Note: the PDK is modified. The flow below ran on IHP SG13G2 with a modified .lib file, in which the cells' delays, pin capacitances and power were randomly rescaled. The results are therefore not those of the original IHP SG13G2. The other PDK files (.lef, .gds, wire RC) are unchanged.

$ cat src/rtl/gb_lcd_pkg.sv
// Shared definitions for the DMG LCD link: panel geometry, framebuffer
// address width, pixel type and the transmitter FSM states. The capture
// reader imports the same package, so both ends agree on geometry.
package gb_lcd_pkg;

    // Panel geometry of the DMG LCD
    localparam int H_ACTIVE   = 160;   // pixels per line
    localparam int V_ACTIVE   = 144;   // active lines per frame
    localparam int V_TOTAL    = 154;   // lines per frame including vblank
    localparam int LINE_TOTAL = 228;   // cp periods per line
    localparam int HS_WIDTH   = 4;     // cp periods of hs at line start

    // Framebuffer geometry: 160 x 144 pixels, row stride fixed at 160
    localparam int FB_AW      = 15;
    localparam int FB_STRIDE  = 160;

    // Counter widths (x up to LINE_TOTAL-1, y up to V_TOTAL-1)
    localparam int X_W        = 8;
    localparam int Y_W        = 8;

    // One 2bpp pixel: bit 1 drives d1, bit 0 drives d0
    typedef logic [1:0] gb_pixel_t;

    // Transmitter FSM states
    typedef enum logic {
        ST_IDLE  = 1'b0,
        ST_FRAME = 1'b1
    } lcd_state_t;

    // Framebuffer address of pixel (px, y): y*160 + px, with the multiply
    // by 160 done as (y<<7) + (y<<5) so no multiplier is needed.
    function automatic logic [FB_AW-1:0] fb_addr_of(
        input logic [Y_W-1:0] y,
        input logic [X_W-1:0] px
    );
        logic [FB_AW-1:0] yw;
        yw = FB_AW'(y);
        return (yw << 7) + (yw << 5) + FB_AW'(px);
    endfunction

endpackage

$ cat src/rtl/gb_lcd_cpgen.sv
// Pixel clock generator for the DMG LCD transmitter. A divider counts
// 0..CLK_DIV-1 per cp half-period and toggles the cp flop on wrap. The
// cp_rise / cp_fall strobes are high for the single clk cycle whose
// closing edge makes cp rise / fall, so the caller can update its own
// registers on exactly the same edge. While run is low cp is held low
// and the divider is parked at 0, so a new run always starts with a
// full low half-period.
module gb_lcd_cpgen #(
    parameter int CLK_DIV = 2
) (
    input  logic clk,
    input  logic rst_n,
    input  logic run,
    output logic cp,
    output logic cp_rise,
    output logic cp_fall
);

    localparam int DIV_W = (CLK_DIV > 1) ? $clog2(CLK_DIV) : 1;

    logic [DIV_W-1:0] div_q;
    logic [DIV_W-1:0] div_d;
    logic             cp_q;
    logic             cp_d;
    logic             wrap;

    // Divider next-state: count while running, toggle cp on wrap
    always_comb begin
        wrap  = run && (div_q == DIV_W'(CLK_DIV - 1));
        div_d = div_q;
        cp_d  = cp_q;
        if (!run) begin
            div_d = '0;
            cp_d  = 1'b0;
        end else if (wrap) begin
            div_d = '0;
            cp_d  = ~cp_q;
        end else begin
            div_d = div_q + DIV_W'(1);
        end
    end

    // Divider and cp flop; cp is driven straight from a flop so it never glitches
    always_ff @(posedge clk or negedge rst_n) begin
        if (!rst_n) begin
            div_q <= '0;
            cp_q  <= 1'b0;
        end else begin
            div_q <= div_d;
            cp_q  <= cp_d;
        end
    end

    assign cp      = cp_q;
    assign cp_rise = wrap && !cp_q;
    assign cp_fall = wrap &&  cp_q;

endmodule

$ cat src/rtl/gb_lcd_tx.sv
// DMG LCD link transmitter. Reads a 160x144x2bpp framebuffer through a
// synchronous read port and drives cp/hs/vs/d0/d1 the way a DMG LCD port
// does. x counts cp periods within a line, y counts lines within a frame.
// Each cp period starts at a cp falling edge: hs/vs/d are registered on
// that edge and stay stable through the following rising edge, where the
// receiver samples them. The address of the next pixel is issued on the
// rising edge, giving the RAM at least CLK_DIV clks before the data is
// captured on the next falling edge.
module gb_lcd_tx #(
    parameter int CLK_DIV    = 2,
    parameter int H_ACTIVE   = gb_lcd_pkg::H_ACTIVE,
    parameter int V_ACTIVE   = gb_lcd_pkg::V_ACTIVE,
    parameter int V_TOTAL    = gb_lcd_pkg::V_TOTAL,
    parameter int LINE_TOTAL = gb_lcd_pkg::LINE_TOTAL,
    parameter int HS_WIDTH   = gb_lcd_pkg::HS_WIDTH
) (
    input  logic                         clk,
    input  logic                         rst_n,
    input  logic                         enable,
    output logic [gb_lcd_pkg::FB_AW-1:0] fb_addr,
    input  logic [1:0]                   fb_q,
    output logic                         cp,
    output logic                         hs,
    output logic                         vs,
    output logic                         d0,
    output logic                         d1,
    output logic                         frame_sof,
    output logic                         busy
);

    import gb_lcd_pkg::FB_AW;
    import gb_lcd_pkg::X_W;
    import gb_lcd_pkg::Y_W;
    import gb_lcd_pkg::gb_pixel_t;
    import gb_lcd_pkg::lcd_state_t;
    import gb_lcd_pkg::ST_IDLE;
    import gb_lcd_pkg::ST_FRAME;
    import gb_lcd_pkg::fb_addr_of;

    // Registered state and outputs
    lcd_state_t        state_q,   state_d;
    logic [X_W-1:0]    x_q,       x_d;
    logic [Y_W-1:0]    y_q,       y_d;
    logic              hs_q,      hs_d;
    logic              vs_q,      vs_d;
    gb_pixel_t         pix_q,     pix_d;
    logic [FB_AW-1:0]  fb_addr_q, fb_addr_d;
    logic              sof_q,     sof_d;
    logic              busy_q,    busy_d;

    // Pixel clock strobes
    logic              run;
    logic              cp_rise;
    logic              cp_fall;

    // Position of the cp period that follows the current one
    logic              line_end;
    logic              frame_end;
    logic [X_W-1:0]    x_next;
    logic [Y_W-1:0]    y_next;
    logic [X_W-1:0]    px_next;

    // True when cp period x of line y carries a framebuffer pixel
    function automatic logic is_active(
        input logic [X_W-1:0] x,
        input logic [Y_W-1:0] y
    );
        return (int'(y) < V_ACTIVE) &&
               (int'(x) >= HS_WIDTH) &&
               (int'(x) <  HS_WIDTH + H_ACTIVE);
    endfunction

    assign run = (state_q == ST_FRAME);

    gb_lcd_cpgen #(
        .CLK_DIV (CLK_DIV)
    ) u_cpgen (
        .clk     (clk),
        .rst_n   (rst_n),
        .run     (run),
        .cp      (cp),
        .cp_rise (cp_rise),
        .cp_fall (cp_fall)
    );

    // The line wrap always lands on x=0, which lies inside hsync, so the
    // next-pixel test never has to look across a line boundary.
    assign line_end  = (x_q == X_W'(LINE_TOTAL - 1));
    assign frame_end = line_end && (y_q == Y_W'(V_TOTAL - 1));
    assign x_next    = line_end ? '0 : x_q + X_W'(1);
    assign y_next    = line_end ? (frame_end ? '0 : y_q + Y_W'(1)) : y_q;
    assign px_next   = x_next - X_W'(HS_WIDTH);

    // FSM, counters, fetch address and output registers: next-state logic
    always_comb begin
        state_d   = state_q;
        x_d       = x_q;
        y_d       = y_q;
        hs_d      = hs_q;
        vs_d      = vs_q;
        pix_d     = pix_q;
        fb_addr_d = fb_addr_q;
        sof_d     = 1'b0;
        busy_d    = busy_q;

        unique case (state_q)
            ST_IDLE: begin
                if (enable) begin
                    // First period of line 0 starts now with cp low
                    state_d = ST_FRAME;
                    x_d     = '0;
                    y_d     = '0;
                    hs_d    = 1'b1;
                    vs_d    = 1'b1;
                    pix_d   = '0;
                    sof_d   = 1'b1;
                    busy_d  = 1'b1;
                end
            end

            ST_FRAME: begin
                // Issue the address of the pixel shown in the next period
                if (cp_rise && is_active(x_next, y_q)) begin
                    fb_addr_d = fb_addr_of(y_q, px_next);
                end

                // Advance one cp period; capture RAM data for it
                if (cp_fall) begin
                    if (frame_end && !enable) begin
                        state_d = ST_IDLE;
                        x_d     = '0;
                        y_d     = '0;
                        hs_d    = 1'b0;
                        vs_d    = 1'b0;
                        pix_d   = '0;
                        busy_d  = 1'b0;
                    end else begin
                        x_d    = x_next;
                        y_d    = y_next;
                        hs_d   = (int'(x_next) < HS_WIDTH);
                        vs_d   = (y_next == '0);
                        pix_d  = is_active(x_next, y_next) ? gb_pixel_t'(fb_q) : '0;
                        sof_d  = frame_end;
                        busy_d = 1'b1;
                    end
                end
            end

            default: begin
                state_d = ST_IDLE;
            end
        endcase
    end

    // FSM, counters, fetch address and output registers
    always_ff @(posedge clk or negedge rst_n) begin
        if (!rst_n) begin
            state_q   <= ST_IDLE;
            x_q       <= '0;
            y_q       <= '0;
            hs_q      <= 1'b0;
            vs_q      <= 1'b0;
            pix_q     <= '0;
            fb_addr_q <= '0;
            sof_q     <= 1'b0;
            busy_q    <= 1'b0;
        end else begin
            state_q   <= state_d;
            x_q       <= x_d;
            y_q       <= y_d;
            hs_q      <= hs_d;
            vs_q      <= vs_d;
            pix_q     <= pix_d;
            fb_addr_q <= fb_addr_d;
            sof_q     <= sof_d;
            busy_q    <= busy_d;
        end
    end

    assign fb_addr   = fb_addr_q;
    assign hs        = hs_q;
    assign vs        = vs_q;
    assign d0        = pix_q[0];
    assign d1        = pix_q[1];
    assign frame_sof = sof_q;
    assign busy      = busy_q;

endmodule
$ cat config.mk
export PLATFORM = ihp-sg13g2
export DESIGN_NAME = gb_lcd_tx
export DESIGN_NICKNAME = d
export VERILOG_FILES = /design/src/rtl/gb_lcd_pkg.sv /design/src/rtl/gb_lcd_cpgen.sv /design/src/rtl/gb_lcd_tx.sv
export SDC_FILE = /design/constraint.sdc
export NUM_CORES = 1
export LEC_CHECK = 0
export ABC_AREA = 1
export BUFFER_PORTS_ARGS = -buffer_cell sg13g2_buf_2
export CAP_MARGIN = 20
export CORE_ASPECT_RATIO = 2
export CORE_UTILIZATION = 55
export DETAILED_ROUTE_END_ITERATION = 16
export GPL_ROUTABILITY_DRIVEN = 0
export LIB_FILES = /design/modified/sg13g2_stdcell_typ_1p20V_25C.lib
export MAX_ROUTING_LAYER = Metal4
export PLACE_DENSITY = 0.85
export SYNTH_ARGS = -nofsm -noshare
export SYNTH_HDL_FRONTEND = slang
export SYNTH_SLANG_ARGS = --single-unit
$ cat constraint.sdc
create_clock -name clk -period 2.7 [get_ports clk]
set_input_delay 0 -clock clk [delete_from_list [all_inputs] [get_ports clk]]
set_output_delay 0 -clock clk [all_outputs]
set_load 0.02 [all_outputs]
$ cat ihp-sg13g2_excerpts/config.mk
# From ihp-sg13g2/config.mk (excerpt)
# The design's config.mk overrides what is set with ?=.
export DONT_USE_CELLS += \
sg13g2_lgcp_1 \
sg13g2_sighold \
sg13g2_slgcp_1 \
sg13g2_dfrbp_2
export IO_PLACER_V ?= Metal2
export IO_PLACER_H ?= Metal3
export MIN_ROUTING_LAYER    ?= Metal2
export MAX_ROUTING_LAYER    ?= Metal5
$ cat ihp-sg13g2_excerpts/tech.lef
# From ihp-sg13g2/lef/sg13g2_tech.lef (excerpt)
LAYER Metal1
  TYPE ROUTING ;
  DIRECTION HORIZONTAL ;
  PITCH 0.42 ;
  WIDTH 0.16 ;
END Metal1
LAYER Metal2
  TYPE ROUTING ;
  DIRECTION VERTICAL ;
  PITCH 0.48 ;
  WIDTH 0.20 ;
END Metal2
LAYER Metal3
  TYPE ROUTING ;
  DIRECTION HORIZONTAL ;
  PITCH 0.42 ;
  WIDTH 0.20 ;
END Metal3
LAYER Metal4
  TYPE ROUTING ;
  DIRECTION VERTICAL ;
  PITCH 0.48 ;
  WIDTH 0.20 ;
END Metal4
LAYER Metal5
  TYPE ROUTING ;
  DIRECTION HORIZONTAL ;
  PITCH 0.42 ;
  WIDTH 0.20 ;
END Metal5
# From ihp-sg13g2/lef/sg13g2_stdcell.lef (excerpt)
SITE CoreSite
  CLASS CORE ;
  SIZE 0.48 BY 3.78 ;
END CoreSite
$ cat ihp-sg13g2_excerpts/setRC.tcl
# From ihp-sg13g2/setRC.tcl (excerpt)
# kohm/um and pF/um, for estimates until the routed wires are extracted.
set_layer_rc -layer Metal2 -resistance 2.53519E-03 -capacitance 1.69121E-04
set_layer_rc -layer Metal3 -resistance 1.54329E-03 -capacitance 1.82832E-04
set_layer_rc -layer Metal4 -resistance 6.31424E-04 -capacitance 1.66454E-04
set_layer_rc -layer Metal5 -resistance 6.84051E-04 -capacitance 8.57431E-05
set_wire_rc -signal -resistance 2.07259E-03 -capacitance 1.73072E-04
set_wire_rc -clock -resistance 2.48603E-03 -capacitance 1.44812E-04
$ cat ihp-sg13g2_excerpts/modified/cells.lib
/* modified .lib (not the original values) */
/* Excerpt of the modified library that the flow read. It holds, for a selection of cell families,
   the type with the most instances after synthesis of the first run. Some cells of the worst setup
   path after synthesis of the first run are included. Delay tables are given for some arcs of that
   path, cut to the rows and columns near its slews and loads. Of an arc's conditions, only those
   that set its delay on the path are kept. Further tables are examples, with their first few index
   points only. Everything else is left out. */
/* /design/modified/sg13g2_stdcell_typ_1p20V_25C.lib (modified) */
library (sg13g2_stdcell_typ_1p20V_25C) {
  delay_model : table_lookup;
  capacitive_load_unit (1,pf);
  leakage_power_unit : "1pW";
  time_unit : "1ns";
  voltage_unit : "1V";
  nom_voltage : 1.2;
  power_lut_template (POWER_7x7ds1) {
    variable_1 : input_transition_time;
    variable_2 : total_output_net_capacitance;
  }
  lu_table_template (TIMING_DELAY_7x7ds1) {
    variable_1 : input_net_transition;
    variable_2 : total_output_net_capacitance;
  }
  power_lut_template (passive_POWER_7x1ds1) {
    variable_1 : input_transition_time;
  }
  cell (sg13g2_a221oi_1) {
    area : 14.5152;
    pin (Y) {
      direction : "output";
      function : "!((A1*A2)+(B1*B2)+C1)";
      timing () {
        related_pin : "B1";
        timing_sense : negative_unate;
        timing_type : combinational;
        when : "(A1 * !A2 * B2 * !C1)";
        cell_rise (TIMING_DELAY_7x7ds1) {
          index_1 ("0.0186, 0.0966");
          index_2 ("0.001, 0.0234, 0.039");
          values ( \
            "0.104979, 0.325855, 0.477166", \
            "0.134316, 0.358545, 0.510512" \
          );
        }
      }
    }
    pin (A1) {
      direction : "input";
      capacitance : 0.00323354;
    }
    pin (A2) {
      direction : "input";
      capacitance : 0.00327269;
    }
    pin (B1) {
      direction : "input";
      capacitance : 0.00318774;
    }
    pin (B2) {
      direction : "input";
      capacitance : 0.00329244;
    }
    pin (C1) {
      direction : "input";
      capacitance : 0.00311293;
    }
  }
  cell (sg13g2_a22oi_1) {
    area : 10.8486;
    cell_leakage_power : 112.481;
    pin (Y) {
      direction : "output";
      function : "!((A1*A2)+(B1*B2))";
    }
    pin (A1) {
      direction : "input";
      capacitance : 0.00338293;
    }
    pin (A2) {
      direction : "input";
      capacitance : 0.0033743;
    }
    pin (B1) {
      direction : "input";
      capacitance : 0.00331128;
    }
    pin (B2) {
      direction : "input";
      capacitance : 0.00328678;
    }
  }
  cell (sg13g2_and2_1) {
    area : 9.072;
    cell_leakage_power : 125.225;
    pin (X) {
      direction : "output";
      function : "(A*B)";
      timing () {
        related_pin : "A";
        timing_sense : positive_unate;
        timing_type : combinational;
        cell_rise (TIMING_DELAY_7x7ds1) {
          index_1 ("0.0186, 0.0966, 0.174");
          index_2 ("0.001, 0.0234");
          values ( \
            "0.0716013, 0.145889", \
            "0.106366, 0.181705", \
            "0.12918, 0.205411" \
          );
        }
      }
    }
    pin (A) {
      direction : "input";
      capacitance : 0.00249171;
    }
    pin (B) {
      direction : "input";
      capacitance : 0.0024854;
    }
  }
  cell (sg13g2_buf_8) {
    area : 23.5872;
    cell_leakage_power : 678.836;
    pin (X) {
      direction : "output";
      function : "A";
      timing () {
        related_pin : "A";
        timing_sense : positive_unate;
        timing_type : combinational;
        cell_rise (TIMING_DELAY_7x7ds1) {
          index_1 ("0.0186, 0.0966");
          index_2 ("0.001, 0.1872, 0.312");
          values ( \
            "0.0731902, 0.168611, 0.226077", \
            "0.122719, 0.21968, 0.276951" \
          );
        }
      }
    }
    pin (A) {
      direction : "input";
      capacitance : 0.0103646;
    }
  }
  cell (sg13g2_dfrbpq_1) {
    area : 48.9888;
    cell_leakage_power : 387.992;
    pin (Q) {
      direction : "output";
      function : "IQ";
      timing () {
        related_pin : "CLK";
        timing_sense : non_unate;
        timing_type : rising_edge;
        cell_rise (TIMING_DELAY_7x7ds1) {
          index_1 ("0.0186, 0.0966");
          index_2 ("0.0234, 0.039");
          values ( \
            "0.303532, 0.362875", \
            "0.355792, 0.415294" \
          );
        }
      }
    }
    pin (CLK) {
      direction : "input";
      capacitance : 0.00329592;
      internal_power () {
        rise_power (passive_POWER_7x1ds1) {
          index_1 ("0.0186, 0.0966");
          values ( \
            "0.0117096, 0.0113001" \
          );
        }
      }
    }
    pin (D) {
      direction : "input";
      capacitance : 0.00168935;
    }
    pin (RESET_B) {
      direction : "input";
      capacitance : 0.00605313;
    }
    ff (IQ,IQN) {
      clear : "RESET_B'";
      clocked_on : "CLK";
      next_state : "D";
    }
  }
  cell (sg13g2_inv_1) {
    area : 5.4432;
    cell_leakage_power : 71.1936;
    pin (Y) {
      direction : "output";
      function : "!(A)";
      internal_power () {
        related_pin : "A";
        rise_power (POWER_7x7ds1) {
          index_1 ("0.0186, 0.0966, 0.174");
          index_2 ("0.001, 0.0234, 0.039");
          values ( \
            "0.00106286, 0.00136677, 0.00136259", \
            "0.00106254, 0.0011976, 0.00125126", \
            "0.00119098, 0.0011586, 0.00119102" \
          );
        }
      }
    }
    pin (A) {
      direction : "input";
      capacitance : 0.00260938;
    }
  }
  cell (sg13g2_inv_2) {
    area : 7.2576;
    pin (Y) {
      direction : "output";
      function : "!(A)";
      timing () {
        related_pin : "A";
        timing_sense : negative_unate;
        timing_type : combinational;
        cell_fall (TIMING_DELAY_7x7ds1) {
          index_1 ("0.0186, 0.0966, 0.174");
          index_2 ("0.001, 0.0468, 0.078");
          values ( \
            "0.0164377, 0.0680836, 0.100848", \
            "0.0325072, 0.111387, 0.147288", \
            "0.0408141, 0.14363, 0.185831" \
          );
        }
      }
    }
    pin (A) {
      direction : "input";
      capacitance : 0.00516414;
    }
  }
  cell (sg13g2_mux2_1) {
    area : 18.144;
    cell_leakage_power : 184.754;
    pin (X) {
      direction : "output";
      function : "(!S*A0)+(S*A1)";
      timing () {
        related_pin : "A0";
        timing_sense : positive_unate;
        timing_type : combinational;
        cell_rise (TIMING_DELAY_7x7ds1) {
          index_1 ("0.0186, 0.0966, 0.174");
          index_2 ("0.001, 0.0234, 0.039");
          values ( \
            "0.0917597, 0.173782, 0.225339", \
            "0.133007, 0.215416, 0.267085", \
            "0.161076, 0.244522, 0.296357" \
          );
        }
      }
    }
    pin (A0) {
      direction : "input";
      capacitance : 0.00383716;
    }
    pin (A1) {
      direction : "input";
      capacitance : 0.00398076;
    }
    pin (S) {
      direction : "input";
      capacitance : 0.00696943;
    }
  }
  cell (sg13g2_nand2_2) {
    area : 10.8864;
    cell_leakage_power : 99.5689;
    pin (Y) {
      direction : "output";
      function : "!(A*B)";
      timing () {
        related_pin : "A";
        timing_sense : negative_unate;
        timing_type : combinational;
        cell_fall (TIMING_DELAY_7x7ds1) {
          index_1 ("0.0186, 0.0966");
          index_2 ("0.001, 0.0468");
          values ( \
            "0.038585, 0.178597", \
            "0.0676432, 0.23614" \
          );
        }
      }
    }
    pin (A) {
      direction : "input";
      capacitance : 0.00531204;
    }
    pin (B) {
      direction : "input";
      capacitance : 0.00542747;
    }
  }
  cell (sg13g2_nor2_1) {
    area : 7.2576;
    cell_leakage_power : 81.265;
    pin (Y) {
      direction : "output";
      function : "!(A+B)";
      internal_power () {
        related_pin : "B";
        rise_power (POWER_7x7ds1) {
          index_1 ("0.0186, 0.0966, 0.174");
          index_2 ("0.001, 0.0234");
          values ( \
            "0.00156733, 0.00186049", \
            "0.0015088, 0.00168276", \
            "0.00161692, 0.00166724" \
          );
        }
      }
    }
    pin (A) {
      direction : "input";
      capacitance : 0.00346638;
    }
    pin (B) {
      direction : "input";
      capacitance : 0.00332773;
    }
  }
  cell (sg13g2_nor2b_2) {
    area : 12.7008;
    pin (Y) {
      direction : "output";
      function : "!(A+!B_N)";
      timing () {
        related_pin : "B_N";
        timing_sense : positive_unate;
        timing_type : combinational;
        cell_rise (TIMING_DELAY_7x7ds1) {
          index_1 ("0.0186, 0.0966");
          index_2 ("0.001, 0.0468");
          values ( \
            "0.0652026, 0.177605", \
            "0.0967647, 0.209265" \
          );
        }
      }
    }
    pin (A) {
      direction : "input";
      capacitance : 0.00646568;
    }
    pin (B_N) {
      direction : "input";
      capacitance : 0.00305574;
    }
  }
  cell (sg13g2_xnor2_1) {
    area : 14.5152;
    cell_leakage_power : 225.93;
    pin (Y) {
      direction : "output";
      function : "!(A^B)";
      timing () {
        related_pin : "B";
        timing_sense : non_unate;
        timing_type : combinational;
        cell_fall (TIMING_DELAY_7x7ds1) {
          index_1 ("0.0186, 0.0966");
          index_2 ("0.001, 0.0234");
          values ( \
            "0.060493, 0.198718", \
            "0.0979194, 0.251672" \
          );
        }
      }
    }
    pin (A) {
      direction : "input";
      capacitance : 0.00579044;
    }
    pin (B) {
      direction : "input";
      capacitance : 0.00524096;
    }
  }
}
Results with the modified .lib:
# --- Use of the excerpt's cells after synthesis of the first run ---
synth_cell_usage:
  columns: ["cell", "count", "total_area_um2"]
  rows:
  - ["nor2_1", 64, 464.5]
  - ["inv_1", 58, 315.7]
  - ["dfrbpq_1", 40, 1959.6]
  - ["a22oi_1", 19, 206.1]
  - ["xnor2_1", 16, 232.2]
  - ["nor2b_2", 8, 101.6]
  - ["inv_2", 8, 58.1]
  - ["nand2_2", 5, 54.4]
  - ["buf_8", 3, 70.8]
  - ["and2_1", 2, 18.1]
  - ["mux2_1", 1, 18.1]
  - ["a221oi_1", 1, 14.5]
  - ["other types (14)", 97, 1066.9]
  - ["all cells", 322, 4580.6]

# --- Cell delays on the worst setup path before layout of the first run ---
# No wires, ideal clock.
synth_path_start:
  kind: "register -> register"
  launch_clk_at_ns: 0.0000
synth_path_arcs:
  columns: ["cell", "arc", "edges", "in_slew_ns", "fanout", "load_pF", "cell_delay_ns", "out_arrival_ns"]
  rows:
  - ["dfrbpq_1", "CLK to Q", "rise to rise", 0.0000, 4, 0.0255, 0.2991, 0.2991]
  - ["inv_4", "A to Y", "rise to fall", 0.1528, 3, 0.0133, 0.0491, 0.3481]
  - ["nor2_2", "A to Y", "fall to rise", 0.0353, 4, 0.0152, 0.0728, 0.4209]
  - ["nand2_2", "A to Y", "rise to fall", 0.0673, 1, 0.0067, 0.0763, 0.4972]
  - ["nor2_2", "A to Y", "fall to rise", 0.0571, 6, 0.0285, 0.1131, 0.6103]
  - ["inv_2", "A to Y", "rise to fall", 0.1129, 2, 0.0097, 0.0502, 0.6605]
  - ["nor2_2", "B to Y", "fall to rise", 0.0349, 3, 0.0121, 0.0585, 0.7190]
  - ["inv_2", "A to Y", "rise to fall", 0.0599, 2, 0.0094, 0.0371, 0.7561]
  - ["nor3_2", "C to Y", "fall to rise", 0.0262, 2, 0.0065, 0.0611, 0.8172]
  - ["nor2b_2", "B_N to Y", "rise to rise", 0.0685, 3, 0.0122, 0.1129, 0.9301]
  - ["nand2_2", "A to Y", "rise to fall", 0.0622, 3, 0.0119, 0.0919, 1.0220]
  - ["nor2_2", "B to Y", "fall to rise", 0.0899, 3, 0.0120, 0.0740, 1.0960]
  - ["xnor2_1", "B to Y", "rise to fall", 0.0642, 2, 0.0094, 0.1375, 1.2335]
  - ["nor3_2", "C to Y", "fall to rise", 0.1146, 1, 0.0053, 0.0772, 1.3107]
  - ["inv_2", "A to Y", "rise to fall", 0.0697, 2, 0.0063, 0.0350, 1.3457]
  - ["a221oi_1", "B1 to Y", "fall to rise", 0.0235, 1, 0.0053, 0.1488, 1.4946]
  - ["inv_2", "A to Y", "rise to fall", 0.1498, 2, 0.0095, 0.0558, 1.5504]
  - ["nor2_2", "B to Y", "fall to rise", 0.0398, 1, 0.0105, 0.0558, 1.6062]
  - ["buf_8", "A to X", "rise to rise", 0.0534, 10, 0.0512, 0.1212, 1.7274]
  - ["buf_8", "A to X", "rise to rise", 0.0524, 10, 0.0340, 0.1117, 1.8391]
  - ["nor2_1", "B to Y", "rise to fall", 0.0416, 1, 0.0060, 0.0344, 1.8734]
  - ["a21oi_2", "B1 to Y", "fall to rise", 0.0433, 1, 0.0017, 0.0555, 1.9289]
synth_path_end:
  arrival_ns: 1.9289
  required_ns: 2.5309
  setup_slack_ns: 0.6020

Results with the modified .lib:
==> qor.csv, run 1 <==
metric;value;unit
worst_hold_slack;0.351;ns
clk_latency;0.33;ns
cts.sinks;40;
endpoint_kind;flop;
synth_warnings;1;
cp_data_required_time;2.88;ns
grt_pass1_vias;1984;
crit_type;flop to flop;
drc;0;
ir_drop;2830;uV
syn_inst;322;
setup_tns;0;ns
hold_path.class;flop to flop;
antenna_cells;0;
slew_headroom;86.0;%
vias;2066;
synthToLayoutAreaGrowth;9.86;%
dp.cells;356;
p_clk_share;11.6;%
hpwlAfterDp;5670;microns
drv_fanout;0;
drv_slew;0;
cts-buffers-inserted;9;
switchingPower;0.000691;W
htree_levels;3;
final_cells;369;
finalCritPeriodShare;91.8;%
grt_pass1_wl;11600;microns
synth_area;4580;sq um
finClkSkew;0.00426;ns
pwr-share-comb;33.0;%
maxCapViolations;0;
numPortBuffers;26;
period_needed;2.48;ns
cts_tree;built;
max_freq;403;MHz
swShare;32.4;%
ys_ff_latch;40;
rsz0062_at_grt;no;
taps;0;
num_io_pins;27;
grt_antenna_before_repair;0;
multi_input_area;2140;sq um
rows;33;
synth.distinct_cells;26;
grt_max_degree;9;
yosysTopAreaCell;dfrbpq_1;
start_kind;flop;
finalHoldViolations;0;
drt-wirelength-per-cell;19.1;microns
p_int;0.00144;W
grt_overflow_total;0;
antenna_left;0;
setup_violations;0;
seq_area;1960;sq um
dieArea;16300;sq um
path_max_fanout;8;
drive_gt1_share;26.0;%
initial_utilization;57.5;%
synthTopCellsByArea;dfrbpq_1, nor2_1, inv_1, xnor2_1, a22oi_1;
fin_nets;376;
synth_top_cell_area_share;42.8;%
power_density;423;nW/um^2
status;finished clean;
vias_per_cell;5.60;
arrival;2.66;ns
yosysSeqAreaShare;42.8;%
first_pass_iters;4;
p_leak;175;nW
syn_nets;327;
die_w;99.5;microns
avgSynthCellArea;14.2;sq um
core;7960;sq um
dieHeight;164;microns
drtIter0Drc;175;
tightest_slew;0.352;ns
grt.total_usage;9.11;%
cts-root-buf;buf_4;
routed_wl;7050;microns
seqPwrFrac;55.4;%
path_clk_slew;0.06;ns
num-fill-cells;444;
clockBufferDepth;2;
## path summary, 6_finish.rpt
path                          startpoint             to  slack [ns]  cells past startpoint
max                               x_q[0]    fb_addr[14]        0.22                     21
min                        u_cpgen.div_q  u_cpgen.div_q        0.35                      1
max reg2reg                       x_q[0]    fb_addr[14]        0.22                     21
min reg2reg                u_cpgen.div_q  u_cpgen.div_q        0.35                      1
max in group asynchronous          rst_n  u_cpgen.div_q        1.48                      4
min in group asynchronous          rst_n         y_q[0]        0.44                      2
## area by class of cell
type / instances / area share, %
flip-flops and latches: 40 / 38.9
clock buffers: 9 / 2.60
repair buffers: 44 / 8.22
inverters: 67 / 7.64
multi-input cells: 209 / 42.6
## cell usage after synthesis
| cell type | count |
|---|---|
| nor2_1 | 64 |
| and2_1 | 2 |
| and3_1 | 1 |
| nor4_1 | 6 |
| nand2_1 | 1 |
| dfrbpq_1 | 40 |
| nand2_2 | 5 |
| nor2_2 | 17 |
| xnor2_1 | 16 |
| a21oi_1 | 15 |
| nor4_2 | 1 |
| inv_2 | 8 |
| nand4_1 | 2 |
| inv_4 | 1 |
| a21oi_2 | 9 |
| mux2_1 | 1 |
| buf_8 | 3 |
| nor2b_1 | 9 |
| xor2_1 | 3 |
| a221oi_1 | 1 |
| nor3_2 | 9 |
| nor2b_2 | 8 |
| buf_1 | 3 |
| inv_1 | 58 |
| nor3_1 | 20 |
| a22oi_1 | 19 |
## critical path: stages, from the launching register on
cell      delay [ns]
dfrbpq_1        0.35
inv_4           0.05
nor2_2          0.09
nand2_2         0.09
nor2_2          0.14
inv_2           0.06
nor2_2          0.07
inv_2           0.04
nor3_2          0.07
nor2b_2         0.12
nand2_2         0.10
nor2_2          0.09
xnor2_1         0.16
nor3_2          0.08
inv_2           0.04
a221oi_1        0.16
inv_2           0.06
nor2_2          0.14
buf_4           0.22
inv_1           0.05
nor3_1          0.10
nor2b_1         0.04
## cell families after synthesis
group                  synth area share (%)
multiplexers                          0.396
buffers and inverters                  10.4
flip-flops                             42.8
AND/OR/NAND/NOR                        29.7
AO/OA/AOI/OAI                          10.6
XOR/XNOR                               6.02
## power by group through the flow
stage	Sequential, W	Combinational (W)	Clock, W
after floorplan	0.00126	0.000463	0
after global placement	0.00119	0.000684	0
after detailed placement	0.00120	0.000700	0
after CTS	0.00118	0.000706	0.000255
after global routing	0.00120	0.000782	0.000277
final	0.00118	0.000704	0.000246
## metrics by stage
step	setup WS (ns)	total power (W)	utilization (%)	cell area (sq um)
floorplan	0.602	0.00172	-	4580
global placement	0.273	0.00188	60.6	4830
detailed placement	0.177	0.00190	60.6	4830
CTS	0.149	0.00214	63.1	5020
global route	0.000238	0.00226	63.2	5030
finish	0.221	0.00213	63.2	5030
## registers in the layout, indices dropped and copies added (netlist names), 2 cells and up
name and cells:
fb_addr 15, y_q 8, x_q 8, pix_q 2
## cell usage in the layout, fill, tap and decap left out, types with 2 or more instances in the layout
cell	synthesis	final
nor2b_2	8	8
dfrbpq_1	40	40
a22oi_1	19	19
inv_1	58	58
buf_1	3	11
xnor2_1	16	16
a21oi_1	15	15
buf_2	0	28
nand2_2	5	5
and2_1	2	2
nor4_1	6	6
nor3_2	9	9
buf_4	0	10
nor2b_1	9	9
nor3_1	20	20
inv_2	8	8
nor2_2	17	17
nor2_1	64	64
dlygate4sd3_1	0	4
nand4_1	2	2
xor2_1	3	3
a21oi_2	9	9
## routing by layer
layer | track usage, % | up-vias | wire (microns)
Metal3 | 8.06 | 54 | 2380
Metal2 | 19.3 | 858 | 4210
Metal1 | - | 1154 | -
Metal4 | 0.236 | 0 | 456
Metal5 | - | - | 0
## what timing repair did
| item | 4_1_cts | 5_1_grt |
|---|---|---|
| setup buffers | 0 | 0 |
| hold buffers | 4 | 0 |
| endpoints found under the hold margin | 6 | 0 |
| resized for setup | 0 | 3 |
| endpoints found under the setup margin | 0 | 6 |
(Power assumes the default switching activity.)
==> run 2, diff against run 1 <==
- CTS_BUF_LIST: default -> sg13g2_buf_4 sg13g2_buf_8
- RECOVER_POWER: default -> 25
Results with the modified .lib:
==> qor.csv, run 2 (same netlist as run 1, synthesis figures left out) <==
metric;value;unit;change
taps;0;;unchanged
grt_pass1_wl;11600;microns;unchanged
grt_overflow_total;0;;unchanged
grt_max_degree;9;;unchanged
clockBufferDepth;2;;unchanged
antenna_cells;0;;unchanged
routed_wl;7010;microns;-0.53%
cts.sinks;40;;unchanged
r2r_slack;0.22;ns;about the same
synthToLayoutAreaGrowth;9.15;%;
slew_headroom;86.0;%;about the same
finalHoldViolations;0;;unchanged
first_pass_iters;4;;unchanged
seq_area;1960;sq um;unchanged
num-fill-cells;453;;+2.0%
grt_antenna_before_repair;0;;unchanged
design_area;5000;sq um;-0.65%
post_dp_cell_area;4830;sq um;unchanged
dieHeight;164;microns;unchanged
hpwlAfterDp;5670;microns;unchanged
drive_gt1_share;21.1;%;-4.9 points
ir_drop;2810;uV;-0.98%
tightest_slew;0.352;ns;+0.000181 ns
period_needed;2.48;ns;-0.00261 ns
dieArea;16300;sq um;unchanged
clk_latency;0.33;ns;about the same
cp_data_required_time;2.88;ns;about the same
num_io_pins;27;;unchanged
finalCritPeriodShare;91.7;%;-0.097 points
vias;2060;;-0.29%
setup_tns;0;ns;unchanged
layout_common_cells;nor2_1, inv_1, dfrbpq_1, buf_1, nor3_1;;
cts_tree;built;;
numPortBuffers;26;;unchanged
cts-root-buf;buf_4;;
drtIter0Drc;152;;-13%
setup_violations;0;;unchanged
path_clk_slew;0.06;ns;about the same
status;finished clean;;
vias_per_cell;5.58;;-0.29%
cts-buffers-inserted;9;;unchanged
maxCapViolations;0;;unchanged
cp-endpoint;fb_addr[14];;
initial_utilization;57.5;%;unchanged
crit_type;flop to flop;;
drv_fanout;0;;unchanged
arrival;2.66;ns;about the same
p_leak;175;nW;-0.34%
worstRegToRegCells;21;;unchanged
htree_levels;3;;unchanged
mostFrequentLayoutCell;nor2_1;;
cts_post_setup_buffers_inserted;0;;unchanged
rows;33;;unchanged
r2r_end;fb_addr[14];;
start_kind;flop;;
core;7960;sq um;unchanged
finClkSkew;0.00433;ns;+0.0000710 ns
crit_start;x_q[0];;
grt_pass1_vias;1984;;unchanged
hold_path.class;flop to flop;;
drc;0;;unchanged
multi_input_area;2140;sq um;unchanged
largest_reg_flops;15;;unchanged
fin_util;62.8;%;-0.41 points
power_density;422;nW/um^2;-0.34%
antenna_left;0;;unchanged
grt.total_usage;9.11;%;unchanged
die_w;99.5;microns;unchanged
path_max_fanout;8;;unchanged
fin_nets;376;;unchanged
max_freq;404;MHz;+0.11%
r2r_start;x_q[0];;
drt-wirelength-per-cell;19.0;microns;-0.53%
rsz0062_at_grt;no;;
endpoint_kind;flop;;
drv_slew;0;;unchanged
[run 2: cell types whose count changed in the layout (fill, tap and decap cells not counted)]
cell and change:
buf_1 +18, buf_2 -18
[run 2: worst min path at each step]
stage | start | endpoint | slack [ns] | depth (start not counted)
finish | u_cpgen.div_q | u_cpgen.div_q | 0.35 | 1
global route | u_cpgen.div_q | u_cpgen.div_q | 0.37 | 1
CTS | u_cpgen.div_q | u_cpgen.div_q | 0.35 | 1
detailed placement | enable | frame_sof | 0.22 | 2
global placement | enable | frame_sof | 0.21 | 2
floorplan | enable | frame_sof | 0.09 | 1
[run 2: routing by layer]
metal	vias to the layer above	track usage, %	wire length, microns
Metal1	1153	-	-
Metal2	854	19.3	4180
Metal3	53	8.06	2360
Metal4	0	0.236	463
Metal5	-	-	0
[run 2: critical path, cell delays in order (launching register included)]
cell,delay [ns]
dfrbpq_1,0.35
inv_4,0.05
nor2_2,0.09
nand2_2,0.09
nor2_2,0.14
inv_2,0.06
nor2_2,0.07
inv_2,0.04
nor3_2,0.07
nor2b_2,0.12
nand2_2,0.10
nor2_2,0.09
xnor2_1,0.16
nor3_2,0.08
inv_2,0.04
a221oi_1,0.16
inv_2,0.06
nor2_2,0.14
buf_4,0.22
inv_1,0.05
nor3_1,0.10
nor2b_1,0.04
[run 2: report_power, final]
| group | internal [W] | total (W) | switching [W] |
|---|---|---|---|
| Sequential | 0.00111 | 0.00118 | 0.0000728 |
| Combinational | 0.000208 | 0.000684 | 0.000476 |
| Clock | 0.000107 | 0.000246 | 0.000139 |
| Total | 0.00142 | 0.00211 | 0.000688 |
[run 2: layout make-up]
class / count / share of cell area, %
Clock buffer: 9 / 2.61
Multi-Input combinational cell: 209 / 42.9
Timing Repair Buffer: 44 / 7.62
Inverter: 67 / 7.69
Sequential cell: 40 / 39.2
[run 2: metrics by stage]
step,std cells,power [W],worst slack [ns],hold WS [ns]
after floorplan,322,0.00172,0.602,0.0949
after global placement,356,0.00188,0.273,0.213
after detailed placement,356,0.00190,0.177,0.217
after CTS,369,0.00214,0.149,0.352
after global routing,369,0.00224,0.000238,0.366
final,369,0.00211,0.223,0.352
[run 2: repair_timing]
item / CTS / global route
endpoints found under the setup margin: 0 / 6
hold endpoints to repair: 6 / 0
gates resized for setup: 0 / 3
hold buffers: 4 / 0
